<file path="config.mk">
export PLATFORM = asap7
export DESIGN_NAME = pipeline_hazard_ctrl
export DESIGN_NICKNAME = d
export VERILOG_FILES = /design/src/rtl/pipeline_hazard_ctrl.sv
export SDC_FILE = /design/constraint.sdc
export NUM_CORES = 1
export LEC_CHECK = 0
export CAP_MARGIN = 20
export CORE_MARGIN = 1.5
export CORE_UTILIZATION = 62
export CORNER = BC
export DETAILED_ROUTE_END_ITERATION = 8
export DONT_BUFFER_PORTS = 1
export PLACE_DENSITY = 0.86
export SLEW_MARGIN = 10
export SYNTH_ARGS = -nofsm -noshare
export SYNTH_HDL_FRONTEND = slang
export SYNTH_SLANG_ARGS = --single-unit
</file>
<file path="constraint.sdc">
# times in ps, capacitances in fF
create_clock -name clk -period 235 [get_ports clk]
set_input_delay 35.25 -clock clk [delete_from_list [all_inputs] [get_ports clk]]
set_output_delay 35.25 -clock clk [all_outputs]
set_load 1 [all_outputs]
</file>
<file path="src/rtl/pipeline_hazard_ctrl.sv">
// Stall/flush sequencer for the 5-stage pipeline: load-use, Execute redirects and
// multi-cycle data-memory waits, plus saturating stall/flush performance counters.
module pipeline_hazard_ctrl #(
    parameter int REG_ADDR_WIDTH = 5,
    parameter int CNT_WIDTH      = 16
) (
    input  logic                      clk,
    input  logic                      rst,
    input  logic [REG_ADDR_WIDTH-1:0] D_rs1,
    input  logic [REG_ADDR_WIDTH-1:0] D_rs2,
    input  logic [REG_ADDR_WIDTH-1:0] E_rd,
    input  logic                      E_RegWrite,
    input  logic [1:0]                E_result_src,
    input  logic                      E_pc_src,
    input  logic                      M_mem_req,
    input  logic                      dmem_ack,
    output logic                      dmem_req,
    output logic                      F_stall,
    output logic                      D_stall,
    output logic                      D_flush,
    output logic                      E_flush,
    output logic                      M_stall,
    output logic                      W_flush,
    output logic                      mem_busy,
    output logic [CNT_WIDTH-1:0]      stall_cnt,
    output logic [CNT_WIDTH-1:0]      flush_cnt
);

    typedef enum logic [0:0] {
        RUN      = 1'b0,
        MEM_WAIT = 1'b1
    } state_t;

    localparam logic [CNT_WIDTH-1:0] CNT_MAX = {CNT_WIDTH{1'b1}};
    localparam logic [CNT_WIDTH-1:0] CNT_ONE = {{(CNT_WIDTH-1){1'b0}}, 1'b1};

    state_t               r_state;
    state_t               w_state_nxt;
    logic                 w_mem_hold;
    logic                 w_load_use;
    logic [CNT_WIDTH-1:0] r_stall_cnt;
    logic [CNT_WIDTH-1:0] r_flush_cnt;

    assign w_load_use = (E_result_src == 2'b01) && E_RegWrite &&
                        (E_rd != {REG_ADDR_WIDTH{1'b0}}) &&
                        ((E_rd == D_rs1) || (E_rd == D_rs2));

    // Next-state and control decode; everything is forced low while in reset.
    always_comb begin
        w_state_nxt = r_state;
        w_mem_hold  = 1'b0;
        dmem_req    = 1'b0;
        F_stall     = 1'b0;
        D_stall     = 1'b0;
        D_flush     = 1'b0;
        E_flush     = 1'b0;
        M_stall     = 1'b0;
        W_flush     = 1'b0;
        mem_busy    = 1'b0;
        if (rst) begin
            w_state_nxt = RUN;
        end else begin
            case (r_state)
                RUN: begin
                    dmem_req   = M_mem_req;
                    w_mem_hold = M_mem_req && !dmem_ack;
                    if (w_mem_hold) begin
                        w_state_nxt = MEM_WAIT;
                    end else begin
                        w_state_nxt = RUN;
                    end
                end
                MEM_WAIT: begin
                    dmem_req   = 1'b1;
                    mem_busy   = 1'b1;
                    w_mem_hold = !dmem_ack;
                    if (dmem_ack) begin
                        w_state_nxt = RUN;
                    end else begin
                        w_state_nxt = MEM_WAIT;
                    end
                end
                default: begin
                    w_state_nxt = RUN;
                end
            endcase

            // Memory hold freezes E, so redirect/load-use inputs wait unchanged.
            if (w_mem_hold) begin
                F_stall = 1'b1;
                D_stall = 1'b1;
                M_stall = 1'b1;
                W_flush = 1'b1;
            end else if (E_pc_src) begin
                D_flush = 1'b1;
                E_flush = 1'b1;
            end else if (w_load_use) begin
                F_stall = 1'b1;
                D_stall = 1'b1;
                E_flush = 1'b1;
            end else begin
                F_stall = 1'b0;
            end
        end
    end

    // FSM state register.
    always_ff @(posedge clk) begin
        if (rst) begin
            r_state <= RUN;
        end else begin
            r_state <= w_state_nxt;
        end
    end

    // Saturating performance counters.
    always_ff @(posedge clk) begin
        if (rst) begin
            r_stall_cnt <= {CNT_WIDTH{1'b0}};
            r_flush_cnt <= {CNT_WIDTH{1'b0}};
        end else begin
            if (F_stall && (r_stall_cnt != CNT_MAX)) begin
                r_stall_cnt <= r_stall_cnt + CNT_ONE;
            end
            if ((D_flush || E_flush) && (r_flush_cnt != CNT_MAX)) begin
                r_flush_cnt <= r_flush_cnt + CNT_ONE;
            end
        end
    end

    assign stall_cnt = r_stall_cnt;
    assign flush_cnt = r_flush_cnt;

endmodule

</file>
<file path="asap7_excerpts/config.mk">
# From asap7/config.mk (excerpt)
# The design's config.mk overrides what is set with ?=.
export DONT_USE_CELLS          = *x1p*_ASAP7* *xp*_ASAP7*
export DONT_USE_CELLS          += SDF* ICG*
export IO_PLACER_H             ?= M4
export IO_PLACER_V             ?= M5
export PLACE_DENSITY ?= 0.60
export MIN_ROUTING_LAYER       ?= M2
export MIN_CLK_ROUTING_LAYER   ?= M4
export MAX_ROUTING_LAYER       ?= M7
</file>
<file path="asap7_excerpts/tech.lef">
# From asap7/lef/asap7_tech_1x_201209.lef (excerpt)
LAYER M2
  TYPE ROUTING ;
  DIRECTION HORIZONTAL ;
  WIDTH 0.018 ;
  PITCH 0.045 0.036 ;
END M2
LAYER M3
  TYPE ROUTING ;
  DIRECTION VERTICAL ;
  PITCH 0.036 ;
  WIDTH 0.018 ;
END M3
LAYER M4
  TYPE ROUTING ;
  DIRECTION HORIZONTAL ;
  PITCH 0.048 ;
  WIDTH 0.024 ;
END M4
LAYER M5
  TYPE ROUTING ;
  DIRECTION VERTICAL ;
  PITCH 0.048 ;
  WIDTH 0.024 ;
END M5
LAYER M6
  TYPE ROUTING ;
  DIRECTION HORIZONTAL ;
  PITCH 0.064 ;
  WIDTH 0.032 ;
END M6
LAYER M7
  TYPE ROUTING ;
  DIRECTION VERTICAL ;
  PITCH 0.064 ;
  WIDTH 0.032 ;
  TYPE ROUTING ;
  DIRECTION VERTICAL ;
END M7
# From asap7/lef/asap7sc7p5t_28_R_1x_220121a.lef (excerpt)
SITE asap7sc7p5t
  CLASS CORE ;
  SIZE 0.054 BY 0.270 ;
END asap7sc7p5t
</file>
<file path="asap7_excerpts/setRC.tcl">
# From asap7/setRC.tcl (excerpt)
# Resistance in kohm and capacitance in fF, per um of wire. Final timing uses extracted values instead.
set_layer_rc -layer M2 -resistance 4.62311E-02 -capacitance 1.84542E-01
set_layer_rc -layer M3 -resistance 3.63251E-02 -capacitance 1.53955E-01
set_layer_rc -layer M4 -resistance 2.03083E-02 -capacitance 1.89434E-01
set_layer_rc -layer M5 -resistance 1.93005E-02 -capacitance 1.71593E-01
set_layer_rc -layer M6 -resistance 1.18619E-02 -capacitance 1.76146E-01
set_layer_rc -layer M7 -resistance 1.25311E-02 -capacitance 1.47030E-01
set_wire_rc -signal -resistance 3.23151E-02 -capacitance 1.73323E-01
set_wire_rc -clock -resistance 5.13971E-02 -capacitance 1.44549E-01
</file>
<file path="asap7_excerpts/cells.lib">
/* Parts of the Liberty data used for synthesis and timing (excerpt, values as in the source). It
   holds, for a selection of cell families, the type with the most total area after synthesis of the
   first run. It also covers part of the worst setup path after synthesis of the first run. Delay
   tables are given for some arcs of that path, cut to the rows and columns near its slews and
   loads. Where several tables fit an arc's edges, the slowest sets its delay; tables that set no
   delay on this path are left out. Units and nominal conditions, the same in each file, are given
   once. Everything else is left out. */
/* asap7/lib/NLDM/asap7sc7p5t_AO_RVT_FF_nldm_211120.lib.gz */
library (asap7sc7p5t_AO_RVT_FF_nldm_211120) {
  delay_model : table_lookup;
  capacitive_load_unit (1,ff);
  leakage_power_unit : "1pW";
  time_unit : "1ps";
  voltage_unit : "1V";
  nom_temperature : 0;
  nom_voltage : 0.77;
  operating_conditions (PVT_0P77V_0C) {
    process : 1;
    temperature : 0;
    voltage : 0.77;
  }
  lu_table_template (delay_template_7x7_x1) {
    variable_1 : input_net_transition;
    variable_2 : total_output_net_capacitance;
  }
  cell (AOI211x1_ASAP7_75t_R) {
    area : 0.17496;
    leakage_power () {
      value : 49.4074;
    }
    pin (Y) {
      direction : output;
      function : "(!A1 * !B * !C) + (!A2 * !B * !C)";
    }
    pin (A1) {
      direction : input;
      capacitance : 0.91577;
      rise_capacitance : 0.9071;
      fall_capacitance : 0.91577;
    }
    pin (A2) {
      direction : input;
      capacitance : 0.997;
      rise_capacitance : 0.981187;
      fall_capacitance : 0.997;
    }
    pin (B) {
      direction : input;
      capacitance : 0.975073;
      rise_capacitance : 0.958762;
      fall_capacitance : 0.975073;
    }
    pin (C) {
      direction : input;
      capacitance : 1.05968;
      rise_capacitance : 1.05968;
      fall_capacitance : 1.05803;
    }
  }
  cell (AOI21x1_ASAP7_75t_R) {
    area : 0.11664;
    pin (Y) {
      direction : output;
      function : "(!A1 * !B) + (!A2 * !B)";
      timing () {
        related_pin : "B";
        timing_sense : negative_unate;
        timing_type : combinational;
        when : "(A1 * !A2)";
        cell_fall (delay_template_7x7_x1) {
          index_1 ("5, 10, 20");
          index_2 ("1.44, 2.88");
          values ( \
            "6.55455, 9.24786", \
            "8.12205, 10.7903", \
            "10.2935, 13.6661" \
          );
        }
      }
    }
    pin (A1) {
      direction : input;
      capacitance : 1.23979;
      rise_capacitance : 1.22328;
      fall_capacitance : 1.23979;
    }
    pin (A2) {
      direction : input;
      capacitance : 1.08977;
      rise_capacitance : 1.08884;
      fall_capacitance : 1.08977;
    }
    pin (B) {
      direction : input;
      capacitance : 1.24162;
      rise_capacitance : 1.24162;
      fall_capacitance : 1.23913;
    }
  }
}
/* asap7/lib/NLDM/asap7sc7p5t_INVBUF_RVT_FF_nldm_220122.lib.gz */
library (asap7sc7p5t_INVBUF_RVT_FF_nldm_211120) {
  lu_table_template (delay_template_7x7_x1) {
    variable_1 : input_net_transition;
    variable_2 : total_output_net_capacitance;
  }
  cell (BUFx6f_ASAP7_75t_R) {
    area : 0.1458;
    pin (Y) {
      direction : output;
      function : "A";
      timing () {
        related_pin : "A";
        timing_sense : positive_unate;
        timing_type : combinational;
        cell_fall (delay_template_7x7_x1) {
          index_1 ("10, 20");
          index_2 ("5.76, 11.52");
          values ( \
            "14.9841, 17.745", \
            "18.0847, 20.795" \
          );
        }
      }
    }
    pin (A) {
      direction : input;
      capacitance : 1.33316;
      rise_capacitance : 1.33316;
      fall_capacitance : 1.32962;
    }
  }
  cell (INVx1_ASAP7_75t_R) {
    area : 0.04374;
    leakage_power () {
      value : 32.6162;
    }
    pin (Y) {
      direction : output;
      function : "!A";
    }
    pin (A) {
      direction : input;
      capacitance : 0.683716;
      rise_capacitance : 0.683678;
      fall_capacitance : 0.683716;
    }
  }
}
/* asap7/lib/NLDM/asap7sc7p5t_OA_RVT_FF_nldm_211120.lib.gz */
library (asap7sc7p5t_OA_RVT_FF_nldm_211120) {
  lu_table_template (delay_template_7x7_x1) {
    variable_1 : input_net_transition;
    variable_2 : total_output_net_capacitance;
  }
  cell (OA211x2_ASAP7_75t_R) {
    area : 0.11664;
    leakage_power () {
      value : 109.87;
    }
    pin (Y) {
      direction : output;
      function : "(A1 * B * C) + (A2 * B * C)";
      timing () {
        related_pin : "B";
        timing_sense : positive_unate;
        timing_type : combinational;
        when : "(A1 * A2 * C)";
        cell_fall (delay_template_7x7_x1) {
          index_1 ("5, 10");
          index_2 ("1.44, 2.88, 5.76");
          values ( \
            "25.5709, 28.4498, 33.0229", \
            "27.1545, 30.0301, 34.6137" \
          );
        }
      }
    }
    pin (A1) {
      direction : input;
      capacitance : 0.541166;
      rise_capacitance : 0.536639;
      fall_capacitance : 0.541166;
    }
    pin (A2) {
      direction : input;
      capacitance : 0.570419;
      rise_capacitance : 0.570067;
      fall_capacitance : 0.570419;
    }
    pin (B) {
      direction : input;
      capacitance : 0.437017;
      rise_capacitance : 0.437017;
      fall_capacitance : 0.430291;
    }
    pin (C) {
      direction : input;
      capacitance : 0.447261;
      rise_capacitance : 0.447261;
      fall_capacitance : 0.439142;
    }
  }
}
/* asap7/lib/NLDM/asap7sc7p5t_SIMPLE_RVT_FF_nldm_211120.lib.gz */
library (asap7sc7p5t_SIMPLE_RVT_FF_nldm_250407) {
  lu_table_template (delay_template_7x7) {
    variable_1 : input_net_transition;
    variable_2 : total_output_net_capacitance;
  }
  cell (NOR2x2_ASAP7_75t_R) {
    area : 0.1458;
    pin (Y) {
      direction : output;
      function : "(!A * !B)";
      timing () {
        related_pin : "A";
        timing_sense : negative_unate;
        timing_type : combinational;
        cell_rise (delay_template_7x7) {
          index_1 ("5, 10, 20, 40");
          index_2 ("1.44, 2.88");
          values ( \
            "6.8297, 8.7579", \
            "8.0315, 10.0268", \
            "9.58337, 11.9701", \
            "11.6661, 14.6001" \
          );
        }
      }
    }
    pin (A) {
      direction : input;
      capacitance : 2.10831;
      rise_capacitance : 2.03878;
      fall_capacitance : 2.10831;
    }
    pin (B) {
      direction : input;
      capacitance : 2.22658;
      rise_capacitance : 2.22658;
      fall_capacitance : 2.22236;
    }
  }
  cell (OR5x1_ASAP7_75t_R) {
    area : 0.11664;
    pin (Y) {
      direction : output;
      function : "(A) + (B) + (C) + (D) + (E)";
      timing () {
        related_pin : "D";
        timing_sense : positive_unate;
        timing_type : combinational;
        cell_fall (delay_template_7x7) {
          index_1 ("20, 40");
          index_2 ("0.72, 1.44, 2.88");
          values ( \
            "33.6021, 36.7786, 41.9195", \
            "36.3921, 39.5975, 44.7668" \
          );
        }
      }
      timing () {
        related_pin : "E";
        timing_sense : positive_unate;
        timing_type : combinational;
        cell_fall (delay_template_7x7) {
          index_1 ("20, 40");
          index_2 ("2.88, 5.76");
          values ( \
            "42.1233, 50.6051", \
            "44.5211, 53.0345" \
          );
        }
      }
    }
    pin (A) {
      direction : input;
      capacitance : 0.56734;
      rise_capacitance : 0.56734;
      fall_capacitance : 0.565436;
    }
    pin (B) {
      direction : input;
      capacitance : 0.522478;
      rise_capacitance : 0.511084;
      fall_capacitance : 0.522478;
    }
    pin (C) {
      direction : input;
      capacitance : 0.520474;
      rise_capacitance : 0.508527;
      fall_capacitance : 0.520474;
    }
    pin (D) {
      direction : input;
      capacitance : 0.52088;
      rise_capacitance : 0.508005;
      fall_capacitance : 0.52088;
    }
    pin (E) {
      direction : input;
      capacitance : 0.561649;
      rise_capacitance : 0.547954;
      fall_capacitance : 0.561649;
    }
  }
  cell (XOR2x2_ASAP7_75t_R) {
    area : 0.16038;
    cell_leakage_power : 157.72;
    leakage_power () {
      value : 157.72;
    }
    pin (Y) {
      direction : output;
      function : "(A * !B) + (!A * B)";
    }
    pin (A) {
      direction : input;
      capacitance : 0.995826;
      rise_capacitance : 0.918719;
      fall_capacitance : 0.995826;
    }
    pin (B) {
      direction : input;
      capacitance : 1.08174;
      rise_capacitance : 1.08174;
      fall_capacitance : 1.0752;
    }
  }
}
/* asap7/lib/NLDM/asap7sc7p5t_SEQ_RVT_FF_nldm_220123.lib */
library (asap7sc7p5t_SEQ_RVT_FF_nldm_220123) {
  lu_table_template (delay_template_7x7) {
    variable_1 : input_net_transition;
    variable_2 : total_output_net_capacitance;
  }
  cell (DFFHQNx1_ASAP7_75t_R) {
    area : 0.2916;
    leakage_power () {
      value : 150.698;
    }
    pin (QN) {
      direction : output;
      function : "IQN";
      timing () {
        related_pin : "CLK";
        timing_sense : non_unate;
        timing_type : rising_edge;
        cell_fall (delay_template_7x7) {
          index_1 ("5, 10, 20");
          index_2 ("1.44, 2.88, 5.76");
          values ( \
            "35.789, 41.5655, 50.4255", \
            "37.3171, 43.095, 51.954", \
            "40.0331, 45.8049, 54.6668" \
          );
        }
      }
    }
    pin (CLK) {
      direction : input;
      capacitance : 0.52201;
      rise_capacitance : 0.517449;
      fall_capacitance : 0.52201;
    }
    pin (D) {
      direction : input;
      capacitance : 0.62135;
      rise_capacitance : 0.62135;
      fall_capacitance : 0.619256;
    }
    ff (IQN,IQNN) {
      clocked_on : "CLK";
      next_state : "!D";
    }
  }
}
</file>
-- Use of the excerpt's cells after synthesis of the first run
- cells by type (library cell ; count ; total area (µm²)):
    DFFHQNx1 ; 33 ; 9.623
    INVx1 ; 40 ; 1.750
    XOR2x2 ; 10 ; 1.604
    AOI211x1 ; 8 ; 1.400
    OA211x2 ; 12 ; 1.400
    OR5x1 ; 6 ; 0.700
    AOI21x1 ; 3 ; 0.350
    BUFx6f ; 2 ; 0.292
    NOR2x2 ; 1 ; 0.146
    types not in the excerpt (20) ; 108 ; 10.614
    all cells ; 223 ; 27.877

-- Cell delays on the worst setup path before layout of the first run
Ideal clock, no wire load.
- kind: flip-flop to flip-flop
- clock arrival at the launching flip-flop: 0.0 ps
- arcs (library cell ; timing arc ; edge in and out ; input transition (ps) ; load capacitance (fF) ; arc delay (ps) ; output arrival (ps)):
    DFFHQNx1 ; CLK->QN ; rise->fall ; 0.0 ; 2.94 ; 40.2 ; 40.2
    OR5x1 ; E->Y ; fall->fall ; 25.0 ; 3.43 ; 44.3 ; 84.6
    OR5x1 ; D->Y ; fall->fall ; 25.3 ; 1.33 ; 37.0 ; 121.6
    BUFx6f ; A->Y ; fall->fall ; 14.8 ; 8.67 ; 17.9 ; 139.5
    NOR2x2 ; A->Y ; fall->rise ; 10.9 ; 1.87 ; 8.8 ; 148.2
    AOI21x1 ; B->Y ; rise->fall ; 11.5 ; 2.55 ; 10.6 ; 158.8
    BUFx6f ; A->Y ; fall->fall ; 18.0 ; 8.20 ; 18.6 ; 177.4
    AO21x1 ; A1->Y ; fall->fall ; 10.6 ; 0.43 ; 15.0 ; 192.5
    OA211x2 ; B->Y ; fall->fall ; 6.0 ; 0.62 ; 24.3 ; 216.7
- arrival: 216.7 ps
- required time: 224.9 ps
- slack: 8.2 ps

==> flow_summary.json, run 1 <==
{
  "outcome": "complete, no violations",
  "hpwl_um": 434,
  "grt_pass1_wl_um": 890,
  "numCtsBuffers": 5,
  "synth_seq_area_share": 0.345,
  "antenna_left": 0,
  "startpoint_type": "flop",
  "areaGrowthSynthToFinish_pct": 9.47,
  "critPathSlowestCell": "DFFHQNx1",
  "first_iter_violations": 47,
  "static-leakage-power_nw": 19.2,
  "n_antenna_cell": 0,
  "finalHoldViolCount": 0,
  "cts_tree": "done",
  "wire_per_inst_um": 1.95,
  "max_cap_violations": 0,
  "wl_m4_um": 83,
  "fin_crit_ps": 220,
  "drt_pre_antenna_iters": 3,
  "cts_root_buf": "BUFx2",
  "synth-seq-cells": 33,
  "fmax_mhz": 4550,
  "cts_resized": 0,
  "ff2ff_setup_slack_ps": 15,
  "route.final.wire_length_um": 553,
  "finalClockSkew_ps": 3.39,
  "start_util": 0.648,
  "core_um2": 43.0,
  "mappedNetlistNets": 246,
  "required_ps": 266,
  "ys_types": 29,
  "slowest_delay_ps": 47,
  "viasPerCell": 6.98,
  "clkTransAtPathRegs_ps": 24,
  "cp_max_fo": 12,
  "io-pin-count": 63,
  "ys.warnings.count": 1,
  "clk_path_buf_depth": 2,
  "io_buffers": 0,
  "pwr_density_cell_nw_per_um2": 13300,
  "post-route-util": 0.709,
  "layout-drive-gt1-share": 0.297,
  "grt_setup_unrepaired": "false",
  "clk_latency_ps": 38,
  "drcViolationCount": 0,
  "fin_tns_setup_ps": 0,
  "syn_inst": 223,
  "grt-ovfl-total": 0,
  "irDropWorstVdd_uv": 2760,
  "path_class": "flop to flop",
  "tightestPinTransition_ps": 74.2,
  "m2_length_um": 195,
  "grt_pass1_vias": 1858,
  "grt_use_total": 0.0723,
  "hold_class": "input pin to flop",
  "p_total_mw": 0.405,
  "dr_total_vias": 1981,
  "cts.sinks": 33,
  "timing.final.crit_share": 0.934,
  "rows": 24,
  "die_y_um": 9.71,
  "die_w_um": 9.71,
  "gp_congestion": 0.534,
  "critPathCaptureType": "flop",
  "layout.nets": 258,
  "grt_start_max_net_pins": 25,
  "dr_wl_m3_um": 249,
  "h-tree-depth": 2,
  "arrival_ps": 251,
  "slew_violations": 0,
  "setup_violations": 0,
  "avgSynthCellArea_um2": 0.125,
  "die_area_um2": 94.2,
  "netlist_area_um2": 27.9,
  "fillCellCount": 249,
  "path_cells": "OR4x1 -> NOR2x1 -> AO32x1 -> NOR3x1 -> XNOR2x2 -> AND2x2",
  "slew_headroom": 0.768
}
-- per-stage QoR --
stage	std cells	cell area, um2	hold WS [ps]	setup slack [ps]
floorplan	223	27.9	30.5	8.16
global placement	275	29.6	32.0	16.2
detailed placement	275	29.6	32.0	12.6
CTS	284	30.5	4.98	15.8
global route	284	30.5	4.09	10.1
finish	284	30.5	6.08	15.4
-- repair_timing --
action,4_1_cts,5_1_grt
setup buffers,0,0
hold endpoints to repair,9,0
hold buffers,1,0
-- power by group --
group | total [mW] | internal [mW] | switching, mW
Clock | 0.152 | 0.0776 | 0.0747
Combinational | 0.0401 | 0.0193 | 0.0208
Sequential | 0.213 | 0.212 | 0.000818
Total | 0.405 | 0.309 | 0.0963
-- flip-flops by register name (all words and copies together), names as in the netlist --
signal / flops
flush_cnt: 16
r_state: 1
stall_cnt: 16
-- final timing paths --
path	from	end	depth (start not counted)
max	flush_cnt[5]	flush_cnt[0]	6
min	dmem_ack	r_state	2
max reg2reg	flush_cnt[5]	flush_cnt[0]	6
min reg2reg	flush_cnt[15]	flush_cnt[15]	1
-- synthesized netlist by cell type (all sizes together) --
cell type / instances / area share
OA211: 12 / 0.050
INV: 40 / 0.063
NAND3: 1 / 0.0058
OR4: 9 / 0.033
AND3: 9 / 0.028
AOI211: 8 / 0.050
AO31: 1 / 0.0084
NAND2: 7 / 0.022
BUF: 10 / 0.032
XNOR2: 2 / 0.012
OR5: 6 / 0.025
NOR2: 14 / 0.046
AO21: 14 / 0.044
AND4: 1 / 0.0037
XOR2: 10 / 0.058
OR2: 4 / 0.013
OAI21: 9 / 0.038
AO211: 1 / 0.0084
OA21: 8 / 0.029
DFFHQN: 33 / 0.35
OR3: 11 / 0.036
NOR3: 2 / 0.012
AND2: 6 / 0.019
AO32: 2 / 0.0084
AOI21: 3 / 0.013
-- layout by cell type (no fill, tap or decap), types with 9 or more instances in the layout --
| cell type | n |
|---|---|
| NOR2x1 | 13 |
| OA211x2 | 12 |
| OR4x1 | 9 |
| AND3x1 | 9 |
| DFFHQNx1 | 33 |
| OAI21x1 | 9 |
| XOR2x2 | 10 |
| AO21x1 | 14 |
| BUFx3 | 14 |
| INVx1 | 40 |
| OR3x1 | 9 |
-- critical path, delay by kind of cell, from the launching register on --
family	cells	cell delay, ps
compound gates	1	27
simple gates	4	105
flops	1	47
xor+xnor	1	30
-- per-layer routing --
| layer | vias up | global-route usage | part of all wire |
|---|---|---|---|
| M7 | - | 0 | 0 |
| M6 | 0 | 0 | 0 |
| M5 | 0 | 0.0265 | 0.043 |
| M4 | 34 | 0.0503 | 0.15 |
| M3 | 152 | 0.135 | 0.45 |
| M2 | 1008 | 0.143 | 0.35 |
| M1 | 787 | - | - |
-- area by class of cell --
| class | count | area, um2 | share of cell area |
|---|---|---|---|
| multi-input cells | 140 | 15.6 | 0.512 |
| flip-flops and latches | 33 | 9.62 | 0.315 |
| inverters | 40 | 1.75 | 0.0573 |
| well taps | 48 | 1.40 | 0.0459 |
| repair buffers | 15 | 1.30 | 0.0425 |
| clock buffers | 8 | 0.831 | 0.0272 |
-- cells by family (layout without fill, tap and decap cells) --
logic type | after synthesis | in the layout | share of synthesized area
xor+xnor | 12 | 12 | 0.0690
flops | 33 | 33 | 0.345
buf+inv | 50 | 63 | 0.0947
compound gates | 58 | 58 | 0.249
simple gates | 70 | 70 | 0.242
Power figures use the tool's default switching activity.
==> run 2: changes to the inputs <==
--- a/config.mk
+++ b/config.mk
@@ -7,11 +7,11 @@
 export LEC_CHECK = 0
 export CAP_MARGIN = 20
 export CORE_MARGIN = 1.5
-export CORE_UTILIZATION = 62
+export CORE_UTILIZATION = 43
 export CORNER = BC
 export DETAILED_ROUTE_END_ITERATION = 8
 export DONT_BUFFER_PORTS = 1
-export PLACE_DENSITY = 0.86
+export PLACE_DENSITY = 0.66
 export SLEW_MARGIN = 10
 export SYNTH_ARGS = -nofsm -noshare
 export SYNTH_HDL_FRONTEND = slang
==> run 2 against run 1 <==
Effect of this change: die area increased by 30%; first-iteration DRC count is 6.4% higher; register-to-register slack lost 4 ps; sequential share of layout area down 0.11 points; via count decreased by 1.4%; flip-flop and latch count is the same; cell area rose by 0.33%; global-route usage shrank 1.5 points; fmax decreased by 1.7%; largest cell class unchanged.
==> flow_summary.json, run 2 (synthesis results as in run 1) <==
{
  "layout.nets": 259,
  "wire_per_inst_um": 1.91,
  "irDropWorstVdd_uv": 2580,
  "use_m3": 0.0972,
  "static-leakage-power_nw": 19.1,
  "p_sw_frac": 0.253,
  "grt_setup_unrepaired": "false",
  "antenna_left": 0,
  "hold_class": "input pin to flop",
  "first_iter_violations": 50,
  "fmax_mhz": 4480,
  "grt_use_m4": 0.0395,
  "tightestPinTransition_ps": 74.9,
  "dp_cells": 286,
  "cts.sinks": 33,
  "clk_path_buf_depth": 2,
  "grt_use_total": 0.0569,
  "numCtsBuffers": 5,
  "clk_latency_ps": 37,
  "fin_tns_setup_ps": 0,
  "drt_pre_antenna_iters": 2,
  "grt_start_max_net_pins": 24,
  "layout_common_cells": "40 x INVx1, 33 x DFFHQNx1, 15 x BUFx3",
  "grt_busiest_layer": "M2",
  "areaGrowthSynthToFinish_pct": 9.83,
  "slew_headroom": 0.766,
  "path_class": "flop to flop",
  "power_switching_mw": 0.0933,
  "finalClockSkew_ps": 3.05,
  "p_int_mw": 0.276,
  "finalHoldViolCount": 0,
  "p_seq_frac": 0.577,
  "p_total_mw": 0.369,
  "die_y_um": 11.1,
  "die_area_um2": 122,
  "dr_total_vias": 1954,
  "cts_resized": 0,
  "fin_cells": 294,
  "core_um2": 62.6,
  "outcome": "complete, no violations",
  "layout-drive-gt1-share": 0.297,
  "viasPerCell": 6.65,
  "final_common_cell": "INVx1",
  "route.final.wire_length_um": 562,
  "grt-ovfl-total": 0,
  "cp_max_fo": 5,
  "power_frac_clock": 0.315,
  "setup_violations": 0,
  "timing.final.crit_share": 0.950,
  "die_w_um": 11.1,
  "io-pin-count": 63,
  "startpoint_type": "flop",
  "fillCellCount": 345,
  "grt_pass1_vias": 1822,
  "power_frac_comb": 0.109,
  "rows": 29,
  "arrival_ps": 253,
  "hpwl_um": 440,
  "cts_root_buf": "BUFx2",
  "start_util": 0.445,
  "clkTransAtPathRegs_ps": 23,
  "required_ps": 264,
  "grt_pass1_wl_um": 901,
  "io_buffers": 0,
  "pwr_density_cell_nw_per_um2": 12000,
  "ff2ff_setup_slack_ps": 12,
  "holdBufCountCts": 1,
  "critPathCaptureType": "flop",
  "cts_setup_buffers": 0,
  "use_m2": 0.126,
  "fin_crit_ps": 223,
  "slew_violations": 0,
  "max_cap_violations": 0,
  "n_antenna_cell": 0,
  "gp_congestion": 0.533,
  "drcViolationCount": 0,
  "h-tree-depth": 2,
  "cts_tree": "done"
}
## run 2: changes by cell type in the layout (fill, tap and decap cells not counted)
cell | before | now
BUFx12 | 1 | 0
BUFx4f | 2 | 1
BUFx3 | 14 | 15
BUFx2 | 6 | 7
## run 2: path summary, 6_finish.rpt
| check | start | endpoint | cells after the start |
|---|---|---|---|
| worst max-delay path | stall_cnt[3] | stall_cnt[13] | 6 |
| worst min-delay path | dmem_ack | r_state | 2 |
| worst max register to register | stall_cnt[3] | stall_cnt[13] | 6 |
| worst min register to register | flush_cnt[15] | flush_cnt[15] | 1 |
## run 2: metrics by stage
step           instance area, um2  setup WS [ps]  utilization  hold slack [ps]
6_report                     30.6           11.7        0.489             6.22
5_1_grt                      30.6           6.04        0.489             4.78
4_1_cts                      30.6           11.8        0.489             5.20
3_5_place_dp                 30.0           10.4        0.479             32.8
3_3_place_gp                 30.0           13.4        0.479             32.8
2_1_floorplan                27.9           8.16            -             30.5
## run 2: routing by layer
metal	wire length, um	vias up
M2	222	1002
M6	0	0
M7	0	-
M5	23	0
M4	85	29
M3	231	135
M1	-	788
## run 2: area by class of cell
cell class                      count  area [um2]  share of cell area
Multi-Input combinational cell    140        15.6               0.510
Sequential cell                    33        9.62               0.314
Inverter                           40        1.75              0.0571
Tap cell                           58        1.69              0.0552
Timing Repair Buffer               16        1.39              0.0452
Clock buffer                        7       0.554              0.0181
## run 2: worst max-delay path: stages (launching register included)
cell and delay (ps):
DFFHQNx1 44, OR5x1 36, OR5x1 49, BUFx3 24, OR4x1 33, OAI21x1 11
AND3x1 19
## run 2: power by group through the flow
stage / Combinational (mW) / Sequential (mW) / Clock (mW)
4_1_cts: 0.0404 / 0.213 / 0.117
6_report: 0.0400 / 0.213 / 0.116
5_1_grt: 0.0421 / 0.213 / 0.123
2_1_floorplan: 0.0369 / 0.222 / 0
3_5_place_dp: 0.0384 / 0.221 / 0
3_3_place_gp: 0.0382 / 0.221 / 0
